==> src/rtl/clint_arb_pkg.sv <==
// Shared sizing, FSM states, pending-slot layout and slot builder for the CLINT arbiter.
// CORE_NUMS mirrors the value configured in aquila_config.vh.
package clint_arb_pkg;

  localparam int XLEN      = 32;
  localparam int CORE_NUMS = 4;
  localparam int IDX_W     = (CORE_NUMS > 1) ? $clog2(CORE_NUMS) : 1;

  typedef enum logic [1:0] {
    S_IDLE,
    S_ISSUE,
    S_WAIT
  } clint_arb_state_e;

  typedef struct packed {
    logic            valid;
    logic            we;
    logic [XLEN-1:0] addr;
    logic [XLEN-1:0] data;
  } clint_arb_slot_t;

  function automatic clint_arb_slot_t make_slot(input logic            we,
                                                input logic [XLEN-1:0] addr,
                                                input logic [XLEN-1:0] data);
    clint_arb_slot_t s;
    s.valid = 1'b1;
    s.we    = we;
    s.addr  = addr;
    s.data  = data;
    return s;
  endfunction

endpackage

==> src/rtl/clint_arb_picker.sv <==
// Combinational picker: rotate the valid vector to start at start_i, take the
// lowest set bit, and map the offset back to an absolute core index.
module clint_arb_picker #(
  parameter int N = 4,
  parameter int W = 2
) (
  input  logic [N-1:0] valid_i,
  input  logic [W-1:0] start_i,
  output logic [W-1:0] grant_o,
  output logic         any_valid_o
);

  logic [N-1:0] rot;
  logic [W-1:0] off;
  logic [W:0]   sum;
  logic         found;

  always_comb begin
    rot   = N'({valid_i, valid_i} >> start_i);
    off   = '0;
    found = 1'b0;
    for (int k = 0; k < N; k++) begin
      if (rot[k] && !found) begin
        found = 1'b1;
        off   = W'(k);
      end
    end
    // Wrap start + offset back into 0..N-1 without a divider.
    sum = {1'b0, start_i} + {1'b0, off};
    if (sum >= (W+1)'(N)) begin
      sum = sum - (W+1)'(N);
    end
    grant_o     = sum[W-1:0];
    any_valid_o = |valid_i;
  end

endmodule

==> src/rtl/clint_arbiter.sv <==
// Serialises single-cycle requests from CORE_NUMS cores onto the one CLINT port.
// Macro CLINT_ARB_RR_EN selects round-robin; left undefined, lowest index wins.
module clint_arbiter
  import clint_arb_pkg::*;
(
  input  logic             clk_i,
  input  logic             rst_i,
  input  logic             core_en_i    [0:CORE_NUMS-1],
  input  logic             core_we_i    [0:CORE_NUMS-1],
  input  logic [XLEN-1:0]  core_addr_i  [0:CORE_NUMS-1],
  input  logic [XLEN-1:0]  core_data_i  [0:CORE_NUMS-1],
  output logic [XLEN-1:0]  core_data_o  [0:CORE_NUMS-1],
  output logic             core_ready_o [0:CORE_NUMS-1],
  output logic             clint_en_o,
  output logic             clint_we_o,
  output logic [XLEN-1:0]  clint_addr_o,
  output logic [XLEN-1:0]  clint_data_o,
  input  logic [XLEN-1:0]  clint_data_i,
  input  logic             clint_ready_i,
  output clint_arb_state_e state_o
);

  // Handshake: a core presents one request with a one-cycle core_en_i pulse and
  // must not pulse again until its one-cycle core_ready_o; the CLINT sees a
  // one-cycle clint_en_o and answers with a one-cycle clint_ready_i.

  clint_arb_state_e     state_q, state_d;
  clint_arb_slot_t      slot_q [CORE_NUMS];
  logic [CORE_NUMS-1:0] valid_vec;
  logic [IDX_W-1:0]     grant_q, pick_idx, start_idx;
  logic                 any_valid, grant_now, done;

  assign state_o = state_q;

  always_comb begin
    valid_vec = '0;
    for (int i = 0; i < CORE_NUMS; i++) begin
      valid_vec[i] = slot_q[i].valid;
    end
  end

  clint_arb_picker #(
    .N(CORE_NUMS),
    .W(IDX_W)
  ) u_picker (
    .valid_i    (valid_vec),
    .start_i    (start_idx),
    .grant_o    (pick_idx),
    .any_valid_o(any_valid)
  );

`ifdef CLINT_ARB_RR_EN
  logic [IDX_W-1:0] ptr_q;

  always_ff @(posedge clk_i) begin
    if (rst_i) begin
      ptr_q <= '0;
    end else if (done) begin
      ptr_q <= (grant_q == IDX_W'(CORE_NUMS - 1)) ? '0 : grant_q + IDX_W'(1);
    end
  end

  assign start_idx = ptr_q;
`else
  assign start_idx = '0;
`endif

  always_comb begin
    state_d   = state_q;
    grant_now = 1'b0;
    done      = 1'b0;
    unique case (state_q)
      S_IDLE: begin
        if (any_valid) begin
          state_d   = S_ISSUE;
          grant_now = 1'b1;
        end
      end
      S_ISSUE: state_d = S_WAIT;
      S_WAIT: begin
        if (clint_ready_i) begin
          state_d = S_IDLE;
          done    = 1'b1;
        end
      end
      default: state_d = S_IDLE;
    endcase
  end

  // CLINT-side fields are loaded on the grant so they appear together with clint_en_o
  // and then simply hold until the next grant.
  always_ff @(posedge clk_i) begin
    if (rst_i) begin
      state_q      <= S_IDLE;
      grant_q      <= '0;
      clint_en_o   <= 1'b0;
      clint_we_o   <= 1'b0;
      clint_addr_o <= '0;
      clint_data_o <= '0;
    end else begin
      state_q    <= state_d;
      clint_en_o <= grant_now;
      if (grant_now) begin
        grant_q      <= pick_idx;
        clint_we_o   <= slot_q[pick_idx].we;
        clint_addr_o <= slot_q[pick_idx].addr;
        clint_data_o <= slot_q[pick_idx].data;
      end
    end
  end

  // A pulse arriving while the granted slot is being retired refills it;
  // a pulse into an occupied slot is dropped.
  always_ff @(posedge clk_i) begin
    if (rst_i) begin
      for (int i = 0; i < CORE_NUMS; i++) begin
        slot_q[i]       <= '0;
        core_data_o[i]  <= '0;
        core_ready_o[i] <= 1'b0;
      end
    end else begin
      for (int i = 0; i < CORE_NUMS; i++) begin
        core_ready_o[i] <= done && (grant_q == IDX_W'(i));
        if (done && (grant_q == IDX_W'(i))) begin
          if (!slot_q[i].we) begin
            core_data_o[i] <= clint_data_i;
          end
          if (core_en_i[i]) begin
            slot_q[i] <= make_slot(core_we_i[i], core_addr_i[i], core_data_i[i]);
          end else begin
            slot_q[i] <= '0;
          end
        end else if (core_en_i[i] && !slot_q[i].valid) begin
          slot_q[i] <= make_slot(core_we_i[i], core_addr_i[i], core_data_i[i]);
        end
      end
    end
  end

endmodule
==> config.mk <==
export PLATFORM = ihp-sg13g2
export DESIGN_NAME = clint_arbiter
export DESIGN_NICKNAME = d
export VERILOG_FILES = /design/src/rtl/clint_arb_pkg.sv /design/src/rtl/clint_arb_picker.sv /design/src/rtl/clint_arbiter.sv
export SDC_FILE = /design/constraint.sdc
export NUM_CORES = 1
export LEC_CHECK = 0
export CAP_MARGIN = 20
export CORE_ASPECT_RATIO = 1.4
export CORE_MARGIN = 24
export CORE_UTILIZATION = 35
export DETAILED_ROUTE_END_ITERATION = 12
export DONT_BUFFER_PORTS = 1
export GPL_TIMING_DRIVEN = 1
export HOLD_SLACK_MARGIN = 0.03
export PLACE_DENSITY_LB_ADDON = 0.3
export RECOVER_POWER = 50
export SYNTH_ARGS = -nofsm -noshare
export SYNTH_HDL_FRONTEND = slang
export SYNTH_HIERARCHICAL = 1
export SYNTH_SLANG_ARGS = --single-unit
==> constraint.sdc <==
create_clock -name clk_i -period 3.1 [get_ports clk_i]
set_clock_uncertainty 0.1 [all_clocks]
set_input_delay 0.62 -clock clk_i [delete_from_list [all_inputs] [get_ports clk_i]]
set_output_delay 0.62 -clock clk_i [all_outputs]
set_load 0.02 [all_outputs]
==> results of run 1 <==
-- what timing repair did --
item                                    4_1_cts  5_1_grt
hold buffers                                  0       94
endpoints found under the setup margin        0        0
endpoints found under the hold margin         0      125
-- logic make-up after synthesis --
group,count (synthesis),synth area share [%]
DFF,466,57.1
AOI/OAI and AO/OA,471,10.7
buffers and inverters,298,7.62
and+or+nand+nor,882,18.3
muxes,67,6.28
other,2,0.0363
-- power groups by stage --
| stage | Sequential (mW) | Clock (mW) | Combinational (mW) |
|---|---|---|---|
| finish | 8.66 | 5.77 | 1.05 |
| CTS | 8.66 | 5.81 | 0.959 |
| floorplan | 8.66 | 0 | 0.825 |
| detailed placement | 8.73 | 0 | 0.955 |
| global route | 8.68 | 6.09 | 1.16 |
| global placement | 8.72 | 0 | 0.939 |
-- sequential cells by signal, summed over array words and instances (netlist names), 2 cells and up --
signal,cells
clint_addr_o,32
clint_data_o,32
core_data_o,128
core_ready_o,4
grant_q,2
slot_q,264
state_o,2
-- stage by stage --
step / cell area (um2) / hold WS [ps]
6_report: 48000 / 193
4_1_cts: 46500 / 193
2_1_floorplan: 43400 / 168
5_1_grt: 48000 / 30.5
3_3_place_gp: 42800 / 180
3_5_place_dp: 42800 / 186
-- cells in the final DEF, fill, tap and decap left out, drive strengths merged --
cell type / n
tiehi: 466
mux4: 65
a21oi: 266
nor3: 3
nor2b: 1
dfrbpq: 466
nand2b: 71
tielo: 9
nand3: 131
a221oi: 1
or4: 3
inv: 76
buf: 351
dlygate4sd3: 94
nor4: 2
nand2: 520
or2: 2
nand3b: 2
a22oi: 2
nand4: 130
mux2: 2
nor2: 12
a21o: 2
or3: 2
and2: 3
o21ai: 200
-- routing by layer --
metal	up-vias	GRT usage (%)	routed length, um
Metal3	364	16.2	53600
Metal1	8877	-	-
Metal5	-	0	128
Metal4	15	0.0366	2380
Metal2	8219	21.8	54600
-- cell type report --
cell class,instances,share of cell area [%]
Tie cell,475,7.18
Timing Repair Buffer,363,7.29
Sequential cell,466,47.5
Inverter,76,0.862
Multi-Input combinational cell,1420,29.4
Clock buffer,82,7.75
-- critical path, cell delays in order, from the launching register on --
cell	delay [ps]
dfrbpq_1	240
inv_1	100
o21ai_1	70
a21oi_1	100
a221oi_1	180
buf_1	420
buf_1	410
mux4_1	350
inv_1	50
o21ai_1	50
-- worst min-delay path by stage --
stage	to	slack, ps	cells past startpoint
after floorplan	slot_q[0][0]	170	2
after global placement	slot_q[0][24]	180	2
after detailed placement	slot_q[2][40]	190	2
after CTS	slot_q[2][40]	190	2
after global routing	slot_q[1][26]	30	2
final	slot_q[2][60]	190	2
==> flow_summary.yaml, run 1 <==
yosys:
  yosysTopAreaCellShare_pct: 57.1
  syn_inst: 2186
  ys.flop_type: "dfrbpq_1"
  yosys_register_bits: 466
  ys_seq_area_share_pct: 57.1
  synthTopCellsByArea: "dfrbpq_1, nand2_1, mux4_1, a21oi_1, o21ai_1"
  ys_warn_count: 4
  synth_most_common_cell: "nand2_1"
  ys_types: 30
  synth.cell_area_mm2: 0.0400
  yosysTopAreaCell: "dfrbpq_1"
  avgSynthCellArea_um2: 18.3
  netlist_top_cells_count: "nand2_1, dfrbpq_1, a21oi_1, o21ai_1, nand3_1"
clock_tree:
  clkTransAtPathRegs_ps: 30
  clock_latency_ps: 360
  htreeDepth: 4
  cts-resized-gates: 0
  cts_buffer_depth: 3
  cts_tree: "built"
  cts_root_buf: "buf_16"
  cts_num_sinks: 466
  cts_setup_buffers: 0
  cts_made_buffers: 76
die:
  die_area_mm2: 0.149
  initial_core_util_pct: 35.3
  tap_cells: 0
  die_w_um: 334
  ios: 499
  die_y_um: 448
  core_area_mm2: 0.113
  num_rows: 105
sta:
  hold_viol_final: 0
  fin_crit_sh_pct: 71.1
  clock.fmax_ghz: 0.454
  setup_tns_ps: 0
  final_max_slew_viol_count: 0
  setup_viol: 0
  fin_ws_ps: 896
  drv_fanout: 1
  post-route-min-period_ps: 2200
  max_slew_margin_pct: 75.9
  rsz0062_at_grt: "false"
  tightestPinTransition_ps: 605
route:
  antenna_left: 0
  drc: 0
  drt_wl_total_um: 111000
  routedWlPerCell_um: 38.4
  vias: 17500
  initialDrtViolationCount: 1041
  drt-vias-per-instance: 6.06
  drtPass1Iterations: 5
cells_and_area:
  num_antenna_cells: 0
  final_nets: 3177
  seqCellArea_mm2: 0.0228
  drive_gt1_share_pct: 3.09
  multi_input_area_mm2: 0.0141
  fin_util_pct: 42.4
  final_cell_count_no_fill: 2882
  nFillCells: 6790
  area_delta_synth_final_pct: 20.0
global_route:
  track_usage_pct: 9.41
  grt.overflow.total: 0
  grt_pass1_wl_um: 155000
  grt_pass1_vias: 17500
  antenna_found_initial: 2
  grt_start_max_net_pins: 270
power:
  p_total_mw: 15.5
  p_leak_nw: 4330
  switchingPower_mw: 2.66
  p_seq_share_pct: 56.0
  swShare_pct: 17.2
  power_frac_clock_pct: 37.3
  peakVddDrop_uv: 5580
  cellPowerDensity_mw_per_mm2: 322
  p_comb_share_pct: 6.8
  intPower_mw: 12.8
setup_path:
  critPathMaxFanout: 8
  reg2reg_to: "clint_data_o[29]"
  path_class: "reg -> reg"
  worstPathRequired_ps: 3230
  r2r_cells: 9
  end_kind: "register"
  endpoint: "clint_data_o[29]"
  crit_arrival_ps: 2330
  regToRegSetupSlack_ps: 900
  regToRegStartpoint: "slot_q[3][65]"
  cp-startpoint: "slot_q[3][65]"
  setup.worst_path.start_class: "register"
outcome:
  violations: "fanout limit"
  outcome: "complete, but fails checks"
job:
  cap_violations: 0
place:
  io_buffer_count: 0
  place.gp.congestion: 0.609
  dp_cells: 2706
  dp_hpwl_um: 88400
  post-place-ws_ps: 615
min_path:
  holdCritPathClass: "reg -> reg"
  worstHoldStart: "slot_q[2][60]"
(Power assumes the default switching activity.)
==> run 2: changes to the inputs <==
- ABC_AREA: not set -> 1
- clock period: 3.1 -> 1.84 ns (I/O delays scaled with it)
==> flow_summary.yaml, run 2 <==
clock_tree:
  cts_num_sinks: 466
  clock_latency_ps: 340
  cts_tree: "built"
  cts_buffer_depth: 3
  cts_root_buf: "buf_16"
  cts_made_buffers: 76
  htreeDepth: 4
  clkTransAtPathRegs_ps: 20
outcome:
  outcome: "complete, but fails checks"
  violations: "fanout limit"
yosys:
  synth.cell_area_mm2: 0.0436
  yosysTopAreaCell: "dfrbpq_1"
  netlist_top_cells_count: "nand2_1, dfrbpq_1, nand3_1, nand4_1, o21ai_1"
  avgSynthCellArea_um2: 15.5
  ys.flop_type: "dfrbpq_1"
  ys_warn_count: 4
  ys_types: 24
  ys_seq_area_share_pct: 52.4
  synth_most_common_cell: "nand2_1"
  syn_inst: 2815
  yosys_register_bits: 466
  yosysTopAreaCellShare_pct: 52.4
  synthTopCellsByArea: "dfrbpq_1, nand3_1, nand2_1, nand4_1, o21ai_1"
die:
  die_y_um: 466
  initial_core_util_pct: 35.5
  die_area_mm2: 0.161
  num_rows: 109
  ios: 499
  core_area_mm2: 0.123
  die_w_um: 346
  tap_cells: 0
cells_and_area:
  largest_register: "slot_q"
  largest_reg_flops: 264
  final_common_cell: "nand2_1"
  most-common-layout-cells: "nand2_1, tiehi, dfrbpq_1"
  final_nets: 4106
  multi_input_area_mm2: 0.0166
  nFillCells: 7368
  reg_top3: "slot_q x264, core_data_o x128"
  area_delta_synth_final_pct: 27.5
  seqCellArea_mm2: 0.0228
  drive_gt1_share_pct: 5.35
sta:
  final_max_slew_viol_count: 0
  setup_tns_ps: 0
  whs_ps: 38.6
  fin_crit_sh_pct: 92.9
  tightestPinTransition_ps: 426
  clock.fmax_ghz: 0.585
  max_slew_margin_pct: 83.0
  drv_fanout: 1
  rsz0062_at_grt: "false"
  setup_viol: 0
  hold_viol_final: 0
  post-route-min-period_ps: 1710
global_route:
  track_usage_pct: 9.99
  grt_pass1_vias: 22100
  grt_pass1_wl_um: 179000
  antenna_found_initial: 0
  grt_start_max_net_pins: 79
  grt.overflow.total: 0
route:
  initialDrtViolationCount: 1375
  vias: 21600
  drc: 0
  antenna_left: 0
  metal2Wirelength_um: 61200
  routedWlPerCell_um: 32.8
  drt-vias-per-instance: 5.67
  wl_metal3_um: 60400
  wl_metal4_um: 3360
  drt_wl_total_um: 125000
  drtPass1Iterations: 5
setup_path:
  path_class: "reg -> reg"
  regToRegStartpoint: "slot_q[2][65]"
  reg2reg_to: "clint_addr_o[10]"
  setup.worst_path.start_class: "register"
  r2r_cells: 8
  regToRegSetupSlack_ps: 130
  critPathMaxFanout: 8
  crit_arrival_ps: 1830
  worstPathRequired_ps: 1960
  end_kind: "register"
power:
  cellPowerDensity_mw_per_mm2: 516
  p_comb_share_pct: 12.3
  intPower_mw: 22.7
  power_frac_clock_pct: 34.0
  p_seq_share_pct: 53.7
  switchingPower_mw: 5.99
  p_leak_nw: 4530
  peakVddDrop_uv: 28600
  swShare_pct: 20.9
place:
  dp_hpwl_um: 100000
  io_buffer_count: 0
  place.gp.congestion: 0.583
min_path:
  hold_end: "core_ready_o[1]"
  holdCritPathClass: "in -> reg"
  worstHoldStart: "rst_i"
  whs_path_depth: 1
job:
  cap_violations: 0
[run 2: power groups by stage]
| stage | logic (mW) | registers, mW | clock network [mW] |
|---|---|---|---|
| global route | 3.94 | 15.5 | 10.2 |
| floorplan | 2.22 | 15.3 | 0 |
| global placement | 3.08 | 15.5 | 0 |
| detailed placement | 3.10 | 15.5 | 0 |
| finish | 3.52 | 15.4 | 9.76 |
| CTS | 3.50 | 15.4 | 9.83 |
[run 2: worst max-delay path, cell delays in order (launching register included)]
cell,delay (ps)
dfrbpq_1,180
buf_1,140
or4_1,240
nand3_1,50
buf_1,170
buf_1,260
buf_1,250
a21oi_1,110
nor2b_1,90
[run 2: final cells by class]
type / instances / share of cell area, %
Inverter: 176 / 1.75
Sequential cell: 466 / 41.1
Multi-Input combinational cell: 1908 / 29.9
Antenna cell: 1 / 0.00979
Tie cell: 481 / 6.28
Timing Repair Buffer: 698 / 14.3
Clock buffer: 82 / 6.69
[run 2: kinds of logic after synthesis]
logic type / Yosys count / share of synthesized area (%)
AO/OA/AOI/OAI: 334 / 6.96
buffers and inverters: 439 / 9.38
flip-flops: 466 / 52.4
other: 2 / 0.0333
AND/OR/NAND/NOR: 1574 / 31.3
[run 2: worst max-delay path by stage]
stage                        to          start  depth (start not counted)
2_1_floorplan  clint_addr_o[22]  slot_q[1][65]                         18
3_3_place_gp   clint_addr_o[11]  slot_q[2][65]                          7
3_5_place_dp   clint_addr_o[10]  slot_q[1][65]                          7
4_1_cts         clint_addr_o[9]  slot_q[1][65]                          7
5_1_grt           slot_q[2][60]     state_o[1]                          8
6_report       clint_addr_o[10]  slot_q[2][65]                          8
[run 2: repair_timing]
action,CTS,global route
hold buffers,250,0
setup buffers,0,1
endpoints found under the hold margin,250,0
resized for setup,0,5
endpoints found under the setup margin,0,31
[run 2: through the flow]
| stage | cells | util [%] | worst slack (ps) | cell area [um2] | power [mW] |
|---|---|---|---|---|---|
| after floorplan | 3294 | - | 377 | 47100 | 17.5 |
| final | 3812 | 45.3 | 131 | 55600 | 28.7 |
| after detailed placement | 3478 | 39.0 | 85.1 | 47800 | 18.6 |
| after global routing | 3811 | 45.3 | 3.83 | 55600 | 29.7 |
| after CTS | 3810 | 45.3 | 60.9 | 55600 | 28.8 |
| after global placement | 3477 | 38.9 | 50.3 | 47800 | 18.6 |
[run 2: routing by layer]
metal / global-route usage (%) / vias to the layer above / part of all wire (%)
Metal1: - / 11200 / -
Metal4: 0.149 / 10 / 2.7
Metal3: 17.4 / 510 / 48
Metal5: 0 / - / 0.068
Metal2: 22.9 / 9878 / 49
==> run 3: changes to the inputs <==
- ABC_AREA: 1 -> 0
==> flow_summary.yaml, run 3 (same netlist as run 1, synthesis figures left out) <==
cells_and_area:
  final_nets: 3407
  area_delta_synth_final_pct: 29.8
  final_common_cell: "nand2_1"
  largest_register: "slot_q"
  drive_gt1_share_pct: 4.85
  final_cell_area_mm2: 0.0519
  nFillCells: 6538
  largest_reg_flops: 264
  reg_top3: "slot_q x264, core_data_o x128"
  num_antenna_cells: 0
  most-common-layout-cells: "nand2_1, dfrbpq_1, tiehi"
power:
  p_total_mw: 26.5
  p_leak_nw: 4180
  cellPowerDensity_mw_per_mm2: 510
  peakVddDrop_uv: 15000
place:
  dp_hpwl_um: 90500
  dpl_cell_area_mm2: 0.0435
  place.gp.congestion: 0.602
  io_buffer_count: 0
route:
  drt-vias-per-instance: 5.96
  vias: 18600
  routedWlPerCell_um: 36.9
  initialDrtViolationCount: 1171
  drtPass1Iterations: 5
  drc: 0
  drt_wl_total_um: 115000
  antenna_left: 0
sta:
  hold_viol_final: 0
  clock.fmax_ghz: 0.596
  rsz0062_at_grt: "false"
  setup_viol: 0
  setup_tns_ps: 0
  tightestPinTransition_ps: 337
  max_slew_margin_pct: 86.5
  post-route-min-period_ps: 1680
  fin_crit_sh_pct: 91.2
  drv_fanout: 1
  final_max_slew_viol_count: 0
global_route:
  track_usage_pct: 9.83
  grt_start_max_net_pins: 270
  grt.overflow.total: 0
  antenna_found_initial: 1
  grt_pass1_wl_um: 164000
  grt_pass1_vias: 19000
clock_tree:
  cts-resized-gates: 0
  clkTransAtPathRegs_ps: 30
  cts_made_buffers: 76
  cts_root_buf: "buf_16"
  cts_tree: "built"
  clock_latency_ps: 320
  cts_buffer_depth: 3
  htreeDepth: 4
  cts_num_sinks: 466
setup_path:
  setup.worst_path.start_class: "register"
  end_kind: "register"
  path_class: "reg -> reg"
  crit_arrival_ps: 1780
  worstPathRequired_ps: 1940
  critPathMaxFanout: 8
die:
  die_area_mm2: 0.149
  core_area_mm2: 0.113
  tap_cells: 0
  ios: 499
  initial_core_util_pct: 35.3
  die_y_um: 448
  num_rows: 105
  die_w_um: 334
min_path:
  holdCritPathClass: "in -> reg"
outcome:
  violations: "fanout limit"
  outcome: "complete, but fails checks"
job:
  cap_violations: 0
==> run 3: what timing repair did <==
item | 4_1_cts | 5_1_grt
hold buffers | 294 | 0
setup buffers | 0 | 1
setup endpoints to repair | 0 | 42
hold endpoints to repair | 390 | 0
==> run 3: layout make-up <==
class,instances,area [um2],share of cell area [%]
inverter,76,414,0.797
timing repair buffer,593,7410,14.3
tie,475,3450,6.64
multi-input combinational,1420,14100,27.2
sequential,466,22800,44.0
clock buffer,82,3720,7.16
==> run 3: layer usage <==
layer / up-vias / share of wire, % / GRT usage [%] / wire (um)
Metal5: - / 0.012 / 0 / 14
Metal3: 402 / 47 / 16.3 / 53700
Metal1: 9336 / - / - / -
Metal2: 8818 / 51 / 23.6 / 58500
Metal4: 2 / 2.3 / 0.0816 / 2640
==> run 3: stage by stage <==
| step | hold WS (ps) | setup slack [ps] | util [%] | std cells |
|---|---|---|---|---|
| after CTS | 30.0 | 29.5 | 45.9 | 3111 |
| final | 31.1 | 162 | 45.8 | 3112 |
| after detailed placement | 185 | 29.8 | 38.3 | 2735 |
| after floorplan | 168 | 349 | - | 2659 |
| after global routing | 44.1 | 21.0 | 45.8 | 3112 |
| after global placement | 179 | 61.5 | 38.3 | 2735 |
==> run 3: worst paths after layout <==
check                     start              end  slack (ps)  cells after the start
setup / recovery  slot_q[3][65]  clint_data_o[3]         160                     10
hold reg to reg   slot_q[2][37]    slot_q[2][37]         190                      2
setup reg to reg  slot_q[3][65]  clint_data_o[3]         160                     10
hold / removal            rst_i  core_data_o[17]          30                      1
==> run 3: critical path: stages (launching register included) <==
cell,delay (ps)
dfrbpq_1,230
inv_1,100
o21ai_1,60
a21oi_1,90
a221oi_1,100
buf_1,170
buf_8,130
buf_1,200
mux4_1,280
inv_1,40
o21ai_1,60
==> run 3: where the power goes <==
group          internal [mW]  switching, mW
clock network           6.47           3.26
logic                   1.11           1.07
registers               14.3          0.291
